[src/rtl/param_compute_unit_if.sv]
// param_compute_unit_if: instruction/result bundle between sequencer (master) and compute unit (slave)
// Parameters: DATA_W datapath width, NUM_REGS register count (RAW = $clog2(NUM_REGS)).
// Instruction side: in_valid, in_ready, opcode[3:0], tgt_id, src0_id, src1_id, imm.
// Result side: out_valid, out_data, out_reg_id, out_zero, out_carry, err.
interface param_compute_unit_if #(
    parameter int DATA_W   = 8,
    parameter int NUM_REGS = 16
);
    localparam int RAW = $clog2(NUM_REGS);
    logic              in_valid;
    logic              in_ready;
    logic [3:0]        opcode;
    logic [RAW-1:0]    tgt_id;
    logic [RAW-1:0]    src0_id;
    logic [RAW-1:0]    src1_id;
    logic [DATA_W-1:0] imm;
    logic              out_valid;
    logic [DATA_W-1:0] out_data;
    logic [RAW-1:0]    out_reg_id;
    logic              out_zero;
    logic              out_carry;
    logic              err;
    modport master (
        output in_valid, opcode, tgt_id, src0_id, src1_id, imm,
        input  in_ready, out_valid, out_data, out_reg_id, out_zero, out_carry, err
    );
    modport slave (
        input  in_valid, opcode, tgt_id, src0_id, src1_id, imm,
        output in_ready, out_valid, out_data, out_reg_id, out_zero, out_carry, err
    );
endinterface

[src/rtl/param_compute_unit.sv]
// param_compute_unit: register-file ALU, one instruction per handshake, result strobe with zero/carry flags
// Ports: clk, rst (sync, active-high), bus (param_compute_unit_if.slave: instruction in, result/err out).
// Optional multi-cycle shift-add multiply (opcode A) is built only when CU_MUL_EN is defined;
// otherwise opcode A is illegal and in_ready is tied high.
module param_compute_unit #(
    parameter int DATA_W   = 8,
    parameter int NUM_REGS = 16
) (
    input logic                  clk,
    input logic                  rst,
    param_compute_unit_if.slave  bus
);
    localparam int RAW = $clog2(NUM_REGS);
    localparam int SW  = (DATA_W > 1) ? $clog2(DATA_W) : 1;

    logic [DATA_W-1:0] regs [NUM_REGS];
    logic [DATA_W-1:0] a, b;
    logic [DATA_W:0]   res;
    logic              legal;
    logic              accept;

    assign a      = regs[bus.src0_id];
    assign b      = regs[bus.src1_id];
    assign accept = bus.in_valid & bus.in_ready;

    // res[DATA_W] is the carry/borrow; every other op zero-extends so it stays 0
    always_comb begin
        res   = '0;
        legal = 1'b1;
        case (bus.opcode)
            4'h1:    res = {1'b0, bus.imm};
            4'h2:    res = {1'b0, a} + {1'b0, b};
            4'h3:    res = {1'b0, a} - {1'b0, b};
            4'h4:    res = {1'b0, a & b};
            4'h5:    res = {1'b0, a | b};
            4'h6:    res = {1'b0, ~a};
            4'h7:    res = {1'b0, a ^ b};
            4'h8:    res = {1'b0, a << b[SW-1:0]};
            4'h9:    res = {1'b0, a >> b[SW-1:0]};
            default: legal = 1'b0;
        endcase
    end

`ifdef CU_MUL_EN
    typedef enum logic {IDLE, MUL} state_t;
    localparam logic [SW:0] LAST = (SW+1)'(DATA_W - 1);
    state_t              state;
    logic [2*DATA_W-1:0] m_acc, m_a, prod;
    logic [DATA_W-1:0]   m_b;
    logic [SW:0]         cnt;
    logic [RAW-1:0]      m_tgt;
    // one partial product per cycle: multiplicand shifts left, multiplier shifts right
    assign prod         = m_acc + (m_b[0] ? m_a : '0);
    assign bus.in_ready = (state == IDLE);
`else
    assign bus.in_ready = 1'b1;
`endif

    always_ff @(posedge clk) begin
        if (rst) begin
            for (int i = 0; i < NUM_REGS; i++) regs[i] <= '0;
            bus.out_valid  <= 1'b0;
            bus.out_data   <= '0;
            bus.out_reg_id <= '0;
            bus.out_zero   <= 1'b0;
            bus.out_carry  <= 1'b0;
            bus.err        <= 1'b0;
`ifdef CU_MUL_EN
            state <= IDLE;
            m_acc <= '0;
            m_a   <= '0;
            m_b   <= '0;
            cnt   <= '0;
            m_tgt <= '0;
`endif
        end else begin
            bus.out_valid <= 1'b0;
            bus.err       <= 1'b0;
`ifdef CU_MUL_EN
            if (state == MUL) begin
                m_acc <= prod;
                m_a   <= m_a << 1;
                m_b   <= m_b >> 1;
                cnt   <= cnt + 1'b1;
                if (cnt == LAST) begin
                    regs[m_tgt]    <= prod[DATA_W-1:0];
                    bus.out_valid  <= 1'b1;
                    bus.out_data   <= prod[DATA_W-1:0];
                    bus.out_reg_id <= m_tgt;
                    bus.out_zero   <= (prod[DATA_W-1:0] == '0);
                    bus.out_carry  <= |prod[2*DATA_W-1:DATA_W];
                    state          <= IDLE;
                end
            end else if (accept && bus.opcode == 4'hA) begin
                m_acc <= '0;
                m_a   <= {{DATA_W{1'b0}}, a};
                m_b   <= b;
                cnt   <= '0;
                m_tgt <= bus.tgt_id;
                state <= MUL;
            end else
`endif
            if (accept && legal) begin
                regs[bus.tgt_id] <= res[DATA_W-1:0];
                bus.out_valid    <= 1'b1;
                bus.out_data     <= res[DATA_W-1:0];
                bus.out_reg_id   <= bus.tgt_id;
                bus.out_zero     <= (res[DATA_W-1:0] == '0);
                bus.out_carry    <= res[DATA_W];
            end else if (accept && bus.opcode != 4'h0) begin
                bus.err <= 1'b1;
            end
        end
    end
endmodule

[src/flat_wrapper.sv]
// flat-port wrapper written by rule: the top's interface ports become plain ports
module param_compute_unit_flat 
#(
    parameter int DATA_W   = 8,
    parameter int NUM_REGS = 16
)
  (clk, rst, bus_in_valid, bus_opcode, bus_tgt_id, bus_src0_id, bus_src1_id, bus_imm, bus_in_ready, bus_out_valid, bus_out_data, bus_out_reg_id, bus_out_zero, bus_out_carry, bus_err);
  param_compute_unit_if #(.DATA_W(DATA_W), .NUM_REGS(NUM_REGS)) bus_i ();
  input logic clk;
  input logic rst;
  input wire logic [$bits(bus_i.in_valid)-1:0] bus_in_valid;
  input wire logic [$bits(bus_i.opcode)-1:0] bus_opcode;
  input wire logic [$bits(bus_i.tgt_id)-1:0] bus_tgt_id;
  input wire logic [$bits(bus_i.src0_id)-1:0] bus_src0_id;
  input wire logic [$bits(bus_i.src1_id)-1:0] bus_src1_id;
  input wire logic [$bits(bus_i.imm)-1:0] bus_imm;
  output wire logic [$bits(bus_i.in_ready)-1:0] bus_in_ready;
  output wire logic [$bits(bus_i.out_valid)-1:0] bus_out_valid;
  output wire logic [$bits(bus_i.out_data)-1:0] bus_out_data;
  output wire logic [$bits(bus_i.out_reg_id)-1:0] bus_out_reg_id;
  output wire logic [$bits(bus_i.out_zero)-1:0] bus_out_zero;
  output wire logic [$bits(bus_i.out_carry)-1:0] bus_out_carry;
  output wire logic [$bits(bus_i.err)-1:0] bus_err;
  assign bus_i.in_valid = bus_in_valid;
  assign bus_i.opcode = bus_opcode;
  assign bus_i.tgt_id = bus_tgt_id;
  assign bus_i.src0_id = bus_src0_id;
  assign bus_i.src1_id = bus_src1_id;
  assign bus_i.imm = bus_imm;
  assign bus_in_ready = bus_i.in_ready;
  assign bus_out_valid = bus_i.out_valid;
  assign bus_out_data = bus_i.out_data;
  assign bus_out_reg_id = bus_i.out_reg_id;
  assign bus_out_zero = bus_i.out_zero;
  assign bus_out_carry = bus_i.out_carry;
  assign bus_err = bus_i.err;
  param_compute_unit #(.DATA_W(DATA_W), .NUM_REGS(NUM_REGS)) u_core (.clk(clk), .rst(rst), .bus(bus_i));
endmodule
[config.mk]
export PLATFORM = ihp-sg13g2
export DESIGN_NAME = param_compute_unit_flat
export DESIGN_NICKNAME = d
export VERILOG_FILES = /design/src/rtl/param_compute_unit_if.sv /design/src/rtl/param_compute_unit.sv /design/src/flat_wrapper.sv
export SDC_FILE = /design/constraint.sdc
export NUM_CORES = 1
export LEC_CHECK = 0
export BUFFER_PORTS_ARGS = -buffer_cell sg13g2_buf_4
export CORE_ASPECT_RATIO = 0.6
export CORE_MARGIN = 20
export CORE_UTILIZATION = 40
export CTS_CLUSTER_DIAMETER = 120
export DETAILED_ROUTE_END_ITERATION = 16
export PLACE_DENSITY = 0.67
export RECOVER_POWER = 25
export SLEW_MARGIN = 20
export SYNTH_ARGS = -nofsm -noshare
export SYNTH_HDL_FRONTEND = slang
export SYNTH_SLANG_ARGS = --single-unit
[constraint.sdc]
create_clock -name clk -period 3.75 [get_ports clk]
set_input_delay 0.75 -clock clk [delete_from_list [all_inputs] [get_ports clk]]
set_output_delay 0.75 -clock clk [all_outputs]
set_load 0.05 [all_outputs]
== Yosys cells after proc, flatten, opt, wreduce, memory -nomap -nowiden ==
Memory sizes are Yosys's and may differ from the RTL's.
Index checks and enable logic that the tools add are counted.
Operators by class
  divide/modulo/power cells: 0
  magnitude comparators: 0
  $add $sub $neg: 2
  muxes and demuxes: 11
  reduce and logical (&&, ||, !) cells: 7
  bitwise logic cells: 4
  eq/ne operators: 9
  multiply operators: 0
  shift-type cells: 2
Operator list (number)
  $pmux W9 S9: 1
  $eq A4 B3 Y1 const B: 4
  $add A8 B8 Y9: 1
  $reduce_or A9 Y1: 1
  $sub A8 B8 Y9: 1
  $and A8 B8 Y8: 1
  $eq A4 B2 Y1 const B: 2
  $eq A4 B4 Y1 const B: 2
  $logic_not A8 Y1: 1
  $mux W1: 8
  $mux W8: 1
  $not A8 Y8: 1
  $or A8 B8 Y8: 1
  $reduce_or A8 Y1: 1
  $shl A8 B3 Y8: 1
  $shr A8 B3 Y8: 1
  $xor A8 B8 Y8: 1
  $eq A4 B1 Y1 const B: 1
  $mux W4: 1
  $reduce_bool A4 Y1: 1
  $logic_and A1 B1 Y1: 2
  $reduce_or A2 Y1: 1
Storage, ports and cells
  bits in registers: 16
  memory bits (writable): 128
  ROM bits: 0
  output and inout bits: 17
  memories kept: 1
  bits in latches: 0
Memories
  u_core.regs: depth 16, bits a word 8, read ports 2, clocked after Yosys merged registers in 0, write ports 16, RTL line param_compute_unit.sv:16  | logic [DATA_W-1:0] regs [NUM_REGS];

== Longest topological paths before layout ==
Gate-level depths: netlist of the first run.
  depth in word-level cells: 9
  gate-level depth with buffers: 18
  depth with buffers taken out: 11

== Least setup slack after synthesis of the first run ==
No wires, ideal clock.
  path kind: input to register
  start point: in bus_src0_id[2]
  end point: reg, netlist name u_core.bus.out_zero
  path buffers: 5
  setup time: 127 ps
  arrival time: 2861 ps
  slack: 762 ps
  stages on the path: 15
  cell sequence: buf_2 -> buf_8 -> buf_4 -> mux4_1 -> mux4_1 -> buf_1 -> mux2_1 -> mux2_1 -> mux2_1 -> a221oi_1 -> o21ai_1 -> buf_1 -> or4_1 -> or4_1 -> o21ai_1
On the way
  word-level cells in the longest chain between the ends: 4
  elaborated cells on any way between the ends: 11
  those cells by class: 2 x add/sub; 2 x shift; 1 x mux; 4 x bitwise; 1 x reduce/logical; 1 x memory
RTL lines
  from (decl): RTL line flat_wrapper.sv:14  | input wire logic [$bits(bus_i.src0_id)-1:0] bus_src0_id;
  $mem_v2 Z16 W8 (*)
  $sub A8 B8 Y9 (tied with other cells): RTL line param_compute_unit.sv:33  | 4'h3: res = {1'b0, a} - {1'b0, b};
  $pmux W9 S9 (*): RTL line param_compute_unit.sv:30  | case (bus.opcode)
  $logic_not A8 Y1 (*): RTL line param_compute_unit.sv:108  | bus.out_zero <= (res[DATA_W-1:0] == '0);
Every way passes the cells marked *; elsewhere a longest branch is shown, timed or not.
A chain may end at the register's enable or synchronous reset.

==> reports/summary.txt, run 1 <==
======================================================================================
Synthesized-area fraction occupied by ao, oa, aoi and oai cells                 10.20%
Fraction of the yosys area taken by sequential cells                            37.78%
Core Region                                                                0.04525 mm2
Number of buffers created by CTS                                                    49
Syn. warnings                                                                        1
Clock tree from TritonCTS                                                         done
Number of storage elements in the synthesis netlist                                144
Category of the most critical setup path                                  primary input to flop
Hold Path Class                                                           flop to flop
Most common cell in the netlist                                           sg13g2_nand2_1
Primary flip-flop cell chosen by synthesis mapping                        sg13g2_dfrbpq_1
Hold Vio Cnt, Final                                                                  0
Wire length of the first global-routing pass                                  66.66 mm
Leading cell types by total area after synthesis                          sg13g2_dfrbpq_1 38%, sg13g2_mux4_1 16%, sg13g2_mux2_1 7.7%
Xor and xnor area share after synthesis                                         1.011%
Netlist Area Pre-Place                                                     0.01867 mm2
Post-synthesis to final-layout area growth                                      20.26%
Vias per inst                                                                    6.475
Required time of the critical path                                             3.91 ns
RD Place Congestion                                                             0.4931
Actual slew at the worst max-slew pin                                        0.6119 ns
Initial antenna violation count                                                      0
CP arrival                                                                     3.55 ns
Cell Pwr Density                                                          226.0 mW/mm2
Setup Skew                                                                  0.01099 ns
Synthesized-area fraction occupied by and/or/nand/nor cells                     21.09%
Number of iterations in the first detailed-routing pass                              5
Number of nets with antenna violations after routing                                 0
WL final                                                                      44.52 mm
Setup TNS Final                                                                   0 ns
Element type at the critical path end                                             flop
Final critical-path setup slack                                              0.3547 ns
Avg Synthesized Cell Area                                                    16.75 um2
Count of non-filler cells in the finished layout                                  1380
Die Outline Area                                                           0.06614 mm2
Post-route design area                                                     0.02246 mm2
Remaining DRCs                                                                       0
CTS Root Buffer Type                                                      sg13g2_buf_16
Cell area after placement                                                  0.02029 mm2
Inserted Diodes                                                                      0
Effective utilization at floorplan                                              41.27%
Fraction of synthesized area in multiplexers                                    23.18%
Number of top-level pins                                                            44
HPWL after DPL                                                                35.04 mm
Overflow left after global routing                                                   0
N_taps                                                                               0
Gate count after technology mapping                                               1115
Maximum fanout along the worst path                                                  8
Max capacitance violation total                                                      0
Count of pins over their slew limit                                                  0
Setup-violating endpoint count in the final report                                   0
Global-route total usage across every layer                                     8.797%
Final worst-path cycle share                                                    90.54%
Pin count of the biggest net entering global routing                                17
Maximum root-to-sink buffer count                                                    3
Y dimension of the die                                                        207.4 um
# H-tree levels                                                                      5
Vias post-DR                                                                      8936
Buffers inserted during post-CTS setup optimization                                  0
Pins over their fanout limit                                                         1
Element type at the critical path start                                   primary input
Tightest slew margin relative to the limit                                      75.59%
Number of instances in the placed design                                          1315
Standard-cell row count                                                             43
Yosys top cell area share                                                       37.78%
Clock-pin slew on the worst setup and hold paths                               0.02 ns
RSZ-0062 raised after global routing                                                no
Clock latency at the later pin of the worst-skew pair                          0.29 ns
Initial DRC count                                                                  498
Violations in the final reports                                           fanout limit
Number of global-route vias before repair                                         9229
NumNets Final                                                                     1393
Routed wire per std cell                                                      32.26 um
Dominant combinational cell family by area after synthesis                multiplexers
Final core utilization                                                          49.63%
Number of cells upsized or downsized after cts                                       0
Die W                                                                         318.9 um
Status                                                                    complete, but fails checks
Buffers on Ports                                                                    42
Number of distinct standard cells referenced by the synthesized netlist             35
Setup slack after placement                                                  0.2326 ns
P_leak                                                                         1567 nW
Commonest cells in the synthesized netlist                                181 x sg13g2_nand2_1, 144 x sg13g2_dfrbpq_1, 122 x sg13g2_o21ai_1
Final worst path period need                                                  3.395 ns
Cell type contributing the most total cell area after synthesis           sg13g2_dfrbpq_1
Hold Buf Count CTS                                                                   0
Share of layout cells above drive strength 1                                    6.522%
Maximum clock rate                                                          0.2945 GHz
Peak supply drop                                                              3.762 mV
Sink Count                                                                         144
======================================================================================
-- final cells by class --
class | count | area (um2)
inverters | 21 | 114.3
repair buffers | 180 | 1566
multi-input cells | 825 | 10360
flip-flops and latches | 144 | 7054
fillers | 2536 | 22790
tie cells | 145 | 1052
clock inverters | 16 | 87.09
clock buffers | 49 | 2223
-- state kept, by name, indices dropped and copies added (netlist names) --
register and cells:
u_core.bus.out_reg_id 4, u_core.bus.out_valid 1, u_core.bus.err 1, u_core.bus.out_data 8, u_core.bus.out_zero 1, u_core.bus.out_carry 1, u_core.regs 128
-- report_power, final --
part | internal, mW | switching (mW)
clock network | 1.90 | 0.705
registers | 2.10 | 0.00523
logic | 0.159 | 0.198
-- placed cells by master (no fill, tap or decap), types with 37 or more instances in the layout --
master / netlist / routed
sg13g2_nand2_1: 181 / 181
sg13g2_tiehi: 1 / 145
sg13g2_dfrbpq_1: 144 / 144
sg13g2_buf_1: 86 / 142
sg13g2_o21ai_1: 122 / 122
sg13g2_mux2_1: 79 / 79
sg13g2_mux4_1: 76 / 76
sg13g2_nor2b_1: 68 / 68
sg13g2_nor2_1: 53 / 53
sg13g2_buf_16: 2 / 49
sg13g2_inv_1: 21 / 37
-- critical path: stages --
cell and delay [ns]:
sg13g2_buf_4 0.12, sg13g2_buf_8 0.12, sg13g2_buf_8 0.11, sg13g2_buf_1 0.20, sg13g2_mux4_1 0.31, sg13g2_mux4_1 0.31
sg13g2_buf_1 0.22, sg13g2_mux2_1 0.16, sg13g2_and3_1 0.09, sg13g2_a221oi_1 0.11, sg13g2_nand4_1 0.23, sg13g2_nor3_1 0.20
sg13g2_a22oi_1 0.10, sg13g2_nand2b_1 0.27, sg13g2_buf_8 0.16, sg13g2_o21ai_1 0.07
-- kinds of logic (layout without fill, tap and decap cells) --
family | after synthesis | count (layout)
AOI/OAI and AO/OA | 195 | 195
xor gates and xnor gates | 13 | 13
buffers and inverters | 145 | 266
DFF | 144 | 144
muxes | 155 | 155
other | 1 | 145
and+or+nand+nor | 462 | 462
-- stage by stage --
stage	power (mW)	hold slack (ns)
floorplan	2.388	0.2761
global placement	2.474	0.2858
detailed placement	2.476	0.2878
CTS	5.085	0.2941
global route	5.185	0.3039
finish	5.074	0.2869
-- layer usage --
layer   up-vias  wire, um  track usage (%)
Metal4       22      1305          0.04632
Metal1     4525         -                -
Metal5        -       124                0
Metal2     4126     19090            17.83
Metal3      263     24000            17.27
-- final timing paths --
kind	from	end	slack, ns	cells after the start
worst max-delay path	bus_src0_id[2]	u_core.regs[11][4]	0.35	16
worst min-delay path	u_core.bus.out_carry	u_core.bus.out_carry	0.29	2
worst max register to register	u_core.regs[2][1]	u_core.regs[5][2]	0.92	15
worst min register to register	u_core.bus.out_carry	u_core.bus.out_carry	0.29	2
Note: power is estimated with default switching activity, not from simulation.
==> run 2, diff against run 1 <==
--- a/config.mk
+++ b/config.mk
@@ -14,5 +14,5 @@
 export PLACE_DENSITY = 0.67
 export RECOVER_POWER = 25
-export SLEW_MARGIN = 20
+export SLEW_MARGIN = 40
 export SYNTH_ARGS = -nofsm -noshare
 export SYNTH_HDL_FRONTEND = slang
==> constraint.sdc (replaced) <==
create_clock -name clk -period 3.75 [get_ports clk]
set_input_delay 0.75 -clock clk [delete_from_list [all_inputs] [get_ports clk]]
set_output_delay 0.75 -clock clk [all_outputs]
set_load 0.01 [all_outputs]
==> run 2 against run 1 <==
Effect of this change:
- cell count stayed put
- core utilization up 0.14 points
- the run still ends with fanout limit unresolved
- worst setup slack improved by 0.025 ns
- cell area increased by 0.29%
- register-to-register slack improved by 0.02 ns
- critical path type unchanged
==> reports/summary.txt, run 2 (same netlist as run 1, synthesis figures left out) <==
======================================================================================
Status                                                                    complete, but fails checks
Violations in the final reports                                           fanout limit
Element type at the critical path start                                   primary input
Library cell contributing the largest single delay on the critical path   sg13g2_mux4_1
Fillers                                                                           2528   -0.32%
Count of pins over their slew limit                                                  0   unchanged
Category of the most critical setup path                                  primary input to flop
RSZ-0062 raised after global routing                                                no
Number of iterations in the first detailed-routing pass                              5   unchanged
Flip-flop count of the largest register, all copies and words added                128   unchanged
Number of buffers created by CTS                                                    49   unchanged
Global-route total usage across every layer                                     8.797%   unchanged
Number of global-route vias before repair                                         9229   unchanged
P_leak                                                                         1564 nW   -0.18%
NumNets Final                                                                     1393   unchanged
Pin count of the biggest net entering global routing                                17   unchanged
Largest register by flop count                                             u_core.regs
Required time of the critical path                                             3.91 ns   about the same
Maximum clock rate                                                          0.2967 GHz   +0.73%
Count of non-filler cells in the finished layout                                  1380   unchanged
Peak supply drop                                                              3.762 mV   unchanged
Tightest slew margin relative to the limit                                      75.55%   about the same
Actual slew at the worst max-slew pin                                        0.6131 ns   +0.001199 ns
HPWL after DPL                                                                35.04 mm   unchanged
Element type at the critical path end                                             flop
Buffers inserted during post-CTS setup optimization                                  0   unchanged
Cell Pwr Density                                                          224.8 mW/mm2   -0.53%
Number of cells upsized or downsized after cts                                       0   unchanged
Y dimension of the die                                                        207.4 um   unchanged
Clock tree from TritonCTS                                                         done
Standard-cell row count                                                             43   unchanged
Vias per inst                                                                    6.450   -0.39%
Post-synthesis to final-layout area growth                                      20.61%
Leading cell type in the layout, fill and taps excluded                   sg13g2_nand2_1
Max capacitance violation total                                                      0   unchanged
Initial antenna violation count                                                      0   unchanged
Number of top-level pins                                                            44   unchanged
# H-tree levels                                                                      5   unchanged
Setup Skew                                                                  0.01083 ns   -0.0001643 ns
Hold Buf Count CTS                                                                   0   unchanged
Most used cell, CP                                                        sg13g2_buf_8
Setup TNS Final                                                                   0 ns   unchanged
Final worst path period need                                                  3.371 ns   -0.02474 ns
Hold Vio Cnt, Final                                                                  0   unchanged
Stage delay of the slowest cell on the critical path                           0.31 ns   about the same
CTS Root Buffer Type                                                      sg13g2_buf_16
Overflow left after global routing                                                   0   unchanged
Wire length of the first global-routing pass                                  66.66 mm   unchanged
Routed wire per std cell                                                      32.26 um   about the same
Share of layout cells above drive strength 1                                    6.522%   unchanged
WL final                                                                      44.52 mm   about the same
N_taps                                                                               0   unchanged
Final worst-path cycle share                                                    89.88%   -0.66 points
Effective utilization at floorplan                                              41.27%   unchanged
Number of instances in the placed design                                          1315   unchanged
RD Place Congestion                                                             0.4931   unchanged
Count of buffer and inverter cells on the critical path                              6   unchanged
Maximum root-to-sink buffer count                                                    3   unchanged
Setup-violating endpoint count in the final report                                   0   unchanged
Vias post-DR                                                                      8901   -0.39%
Sink Count                                                                         144   unchanged
Inserted Diodes                                                                      0   unchanged
Clock latency at the later pin of the worst-skew pair                          0.29 ns   about the same
Number of nets with antenna violations after routing                                 0   unchanged
Worst Hold Slack                                                             0.2832 ns   -0.003710 ns
Biggest regs                                                              u_core.regs x128, u_core.bus.out_data x8, u_core.bus.out_reg_id x4
Core Region                                                                0.04525 mm2   unchanged
Initial DRC count                                                                  506   +1.6%
Top library cells by usage in the layout, fill and taps aside             181 x sg13g2_nand2_1, 145 x sg13g2_tiehi, 144 x sg13g2_dfrbpq_1
Maximum fanout along the worst path                                                  8   unchanged
Pins over their fanout limit                                                         1   unchanged
Die W                                                                         318.9 um   unchanged
CP arrival                                                                     3.53 ns   -0.02 ns
Clock-pin slew on the worst setup and hold paths                               0.02 ns   about the same
Die Outline Area                                                           0.06614 mm2   unchanged
Remaining DRCs                                                                       0   unchanged
Buffers on Ports                                                                    42   unchanged
Critical path cell sequence                                               buf_4, buf_8, buf_8, buf_1, mux4_1, mux4_1, buf_1, mux2_1, and3_1, a221oi_1, nand4_1, nor3_1, a22oi_1, nand2b_1, buf_8, o21ai_1
CP delay by family, top                                                   buffers and inverters
Hold Path Class                                                           flop to flop
======================================================================================
[run 2: cell types whose count changed in the layout (fill, tap and decap cells not counted)]
cell,previous run,this run
sg13g2_dlygate4sd2_1,0,9
sg13g2_buf_1,142,133
[run 2: area by class of cell]
type | count | area [um2] | area share (%)
Clock buffer | 49 | 2223 | 9.869
Clock inverter | 16 | 87.09 | 0.3867
Inverter | 21 | 114.3 | 0.5075
Multi-Input combinational cell | 825 | 10360 | 46.00
Sequential cell | 144 | 7054 | 31.32
Tie cell | 145 | 1052 | 4.673
Timing Repair Buffer | 180 | 1631 | 7.242
[run 2: where the power goes]
group | internal (mW) | switching (mW) | total, mW
Sequential | 2.10 | 0.00505 | 2.11
Clock | 1.90 | 0.705 | 2.61
Combinational | 0.162 | 0.184 | 0.346
Total | 4.17 | 0.894 | 5.06
[run 2: worst paths after layout]
path         slack (ns)           startpoint             endpoint  depth (start not counted)
min                0.28  u_core.bus.out_zero  u_core.bus.out_zero                          2
max reg2reg        0.94    u_core.regs[2][1]    u_core.regs[5][2]                         15
min reg2reg        0.28  u_core.bus.out_zero  u_core.bus.out_zero                          2
max                0.38       bus_src0_id[2]   u_core.regs[11][4]                         16
[run 2: metrics by stage]
step | area (um2) | util, % | worst slack, ns | total power [mW]
finish | 22520 | 49.77 | 0.3795 | 5.062
floorplan | 19720 | - | 0.7617 | 2.374
global route | 22520 | 49.77 | 0.2693 | 5.173
detailed placement | 20290 | 44.83 | 0.2326 | 2.461
global placement | 20290 | 44.83 | 0.2460 | 2.459
CTS | 22590 | 49.93 | 0.5290 | 5.070
[run 2: metal layers]
layer   part of all wire, %  track usage [%]  routed length [um]  vias to the layer above
Metal1                    -                -                   -                     4519
Metal2                   43            17.83               19020                     4111
Metal3                   54            17.27               24090                      263
Metal4                  3.1          0.04632                1359                        8
Metal5                 0.11                0                  48                        -
[run 2: tightest hold or removal path, stage by stage (launching register included)]
cell and delay (ns):
sg13g2_dfrbpq_1 0.17, sg13g2_nand2_1 0.03, sg13g2_o21ai_1 0.04
==> run 3, diff against run 2 <==
CORE_MARGIN = 30   (was 20)
clock period = 3.6 ns   (was 3.75 ns; I/O delays follow)
==> run 3 against run 2 <==
Effect of this change:
- the flow still finishes with violations (fanout limit)
- cell area decreased by 0.31%
- via count rose by 2.0%
- worst setup slack got worse by 0.12 ns
- combinational power grew 5%
- wire length is 3.6% higher
- register-to-register slack lost 0.24 ns
- critical path depth is the same
- count of clock-buffer cells in the layout unchanged
- global-route usage fell by 1.0 points
- core utilization is 1.3 points lower
- first-iteration DRC count is 4.9% lower
- critical path type unchanged
==> reports/summary.txt, run 3 (same netlist as run 1, synthesis figures left out) <==
==================================================================================
Setup-violating endpoint count in the final report                               0   unchanged
Actual slew at the worst max-slew pin                                    0.5710 ns   -0.04218 ns
Clock-pin slew on the worst setup and hold paths                           0.02 ns   about the same
Overflow left after global routing                                               0   unchanged
Buffers inserted during post-CTS setup optimization                              0   unchanged
Peak supply drop                                                          10.92 mV   +190%
Worst Hold Depth                                                                 2   unchanged
P_leak                                                                     1630 nW   +4.2%
Initial antenna violation count                                                  0   unchanged
Category of the most critical setup path                              primary input to flop
Vias post-DR                                                                  9079   +2.0%
Top library cells by usage in the layout, fill and taps aside         181 x sg13g2_nand2_1, 145 x sg13g2_tiehi, 144 x sg13g2_dfrbpq_1
Number of cells upsized or downsized after cts                                   0   unchanged
Number of iterations in the first detailed-routing pass                          5   unchanged
Number of instances in the placed design                                      1312   -0.23%
Biggest regs                                                          u_core.regs x128, u_core.bus.out_data x8, u_core.bus.out_reg_id x4
HPWL after DPL                                                            36.22 mm   +3.4%
Reg-to-reg slack, setup                                                    0.70 ns   -0.24 ns
Hold Crit Start                                                       u_core.bus.out_reg_id[0]
Pins over their fanout limit                                                     1   unchanged
CTS Root Buffer Type                                                  sg13g2_buf_16
RD Place Congestion                                                         0.5318   +7.8%
Pin count of the biggest net entering global routing                            17   unchanged
Vias per inst                                                                6.593   +2.2%
Routed wire per std cell                                                  33.48 um   +3.8%
Die W                                                                     338.9 um   +6.3%
Effective utilization at floorplan                                          40.33%   -0.94 points
Inserted Diodes                                                                  0   unchanged
Buffers on Ports                                                                42   unchanged
CP arrival                                                                 3.51 ns   -0.02 ns
Clock latency at the later pin of the worst-skew pair                      0.29 ns   about the same
Required time of the critical path                                         3.77 ns   -0.14 ns
Number of cell instances on the worst register-to-register path                 13   -2
Largest register by flop count                                         u_core.regs
Hold Path Class                                                       flop to flop
Count of pins over their slew limit                                              0   unchanged
Hold Path End                                                         u_core.bus.out_reg_id[0]
Number of global-route vias before repair                                     9437   +2.3%
Sink Count                                                                     144   unchanged
Wire length of the first global-routing pass                              68.99 mm   +3.5%
Number of buffers created by CTS                                                49   unchanged
Post-synthesis to final-layout area growth                                  20.24%
Element type at the critical path end                                         flop
# H-tree levels                                                                  5   unchanged
Destination of the worst register-to-register timing path             u_core.regs[12][5]
WL final                                                                  46.11 mm   +3.6%
Fillers                                                                       2642   +4.5%
Share of layout cells above drive strength 1                                6.681%   +0.16 points
NumNets Final                                                                 1390   -0.22%
Initial DRC count                                                              481   -4.9%
Maximum root-to-sink buffer count                                                3   unchanged
Launching point of the worst reg2reg path                             u_core.regs[4][2]
Die Outline Area                                                       0.07706 mm2   +17%
Global-route total usage across every layer                                 7.771%   -1.0 points
Number of top-level pins                                                        44   unchanged
Setup Skew                                                             0.005491 ns   -0.005334 ns
Leading cell type in the layout, fill and taps excluded               sg13g2_nand2_1
Hold Buf Count CTS                                                               0   unchanged
Hold Vio Cnt, Final                                                              0   unchanged
Element type at the critical path start                               primary input
Violations in the final reports                                       fanout limit
Number of nets with antenna violations after routing                             0   unchanged
Cell Pwr Density                                                      234.6 mW/mm2   +4.4%
Y dimension of the die                                                    227.4 um   +9.6%
N_taps                                                                           0   unchanged
RSZ-0062 raised after global routing                                            no
Core Region                                                            0.04630 mm2   +2.3%
Tightest slew margin relative to the limit                                  77.23%   +1.7 points
Standard-cell row count                                                         44   +2.3%
Maximum clock rate                                                      0.2994 GHz
Max capacitance violation total                                                  0   unchanged
Clock tree from TritonCTS                                                     done
Count of non-filler cells in the finished layout                              1377   -0.22%
Final worst-path cycle share                                                92.79%
Maximum fanout along the worst path                                              8   unchanged
Setup TNS Final                                                               0 ns   unchanged
Final worst path period need                                              3.340 ns
Status                                                                complete, but fails checks
Remaining DRCs                                                                   0   unchanged
Flip-flop count of the largest register, all copies and words added            128   unchanged
==================================================================================
## run 3: changes by cell type in the layout (fill, tap and decap cells not counted)
cell and change:
sg13g2_buf_8 +1, sg13g2_buf_2 +1, sg13g2_dlygate4sd2_1 -9, sg13g2_buf_1 +4
## run 3: worst max-delay path, stage by stage
cell and delay [ns]:
sg13g2_buf_4 0.12, sg13g2_buf_4 0.18, sg13g2_buf_1 0.28, sg13g2_mux4_1 0.32
sg13g2_mux4_1 0.31, sg13g2_buf_1 0.19, sg13g2_nand2b_1 0.07, sg13g2_a21oi_1 0.07
sg13g2_a21oi_1 0.20, sg13g2_nor2b_1 0.08, sg13g2_nor4_1 0.23, sg13g2_nand3b_1 0.17
sg13g2_buf_1 0.24, sg13g2_buf_1 0.21, sg13g2_nand2_1 0.07, sg13g2_o21ai_1 0.05
## run 3: how the worst max path moves through the flow
stage                   start                  end  cells past startpoint
5_1_grt        bus_src1_id[3]    u_core.regs[9][5]                     13
4_1_cts        bus_src1_id[3]    u_core.regs[9][5]                     13
6_report       bus_src0_id[2]    u_core.regs[8][3]                     16
2_1_floorplan  bus_src0_id[2]  u_core.bus.out_zero                     15
3_5_place_dp   bus_src1_id[3]    u_core.regs[9][5]                     13
3_3_place_gp   bus_src1_id[3]    u_core.regs[8][6]                     15
## run 3: per-stage QoR
stage / hold WS [ns] / worst slack (ns) / util, % / area, um2 / power (mW)
after floorplan: 0.2761 / 0.6417 / - / 19720 / 2.473
after global placement: 0.2885 / 0.1911 / 43.80 / 20280 / 2.568
after detailed placement: 0.2920 / 0.09113 / 43.80 / 20280 / 2.571
after CTS: 0.2997 / 0.3851 / 48.79 / 22590 / 5.283
after global routing: 0.3111 / 0.1122 / 48.49 / 22450 / 5.392
final: 0.2981 / 0.2596 / 48.49 / 22450 / 5.267
## run 3: power breakdown
group	total (mW)	switching [mW]	internal (mW)
Combinational	0.362	0.193	0.168
Sequential	2.20	0.00615	2.19
Clock	2.71	0.726	1.98
## run 3: layout make-up
| class | instances | area [um2] | area share [%] |
|---|---|---|---|
| Multi-Input combinational cell | 825 | 10360 | 46.14 |
| Clock inverter | 16 | 87.09 | 0.3879 |
| Tie cell | 145 | 1052 | 4.687 |
| Clock buffer | 49 | 2223 | 9.899 |
| Inverter | 21 | 114.3 | 0.5091 |
| Timing Repair Buffer | 177 | 1562 | 6.958 |
| Sequential cell | 144 | 7054 | 31.42 |
## run 3: metal layers
| layer | routed length (um) | global-route usage, % | vias up |
|---|---|---|---|
| Metal5 | 674 | 0.3149 | - |
| Metal4 | 1593 | 0.1390 | 37 |
| Metal3 | 24850 | 15.42 | 341 |
| Metal2 | 18990 | 15.04 | 4195 |
| Metal1 | - | - | 4506 |
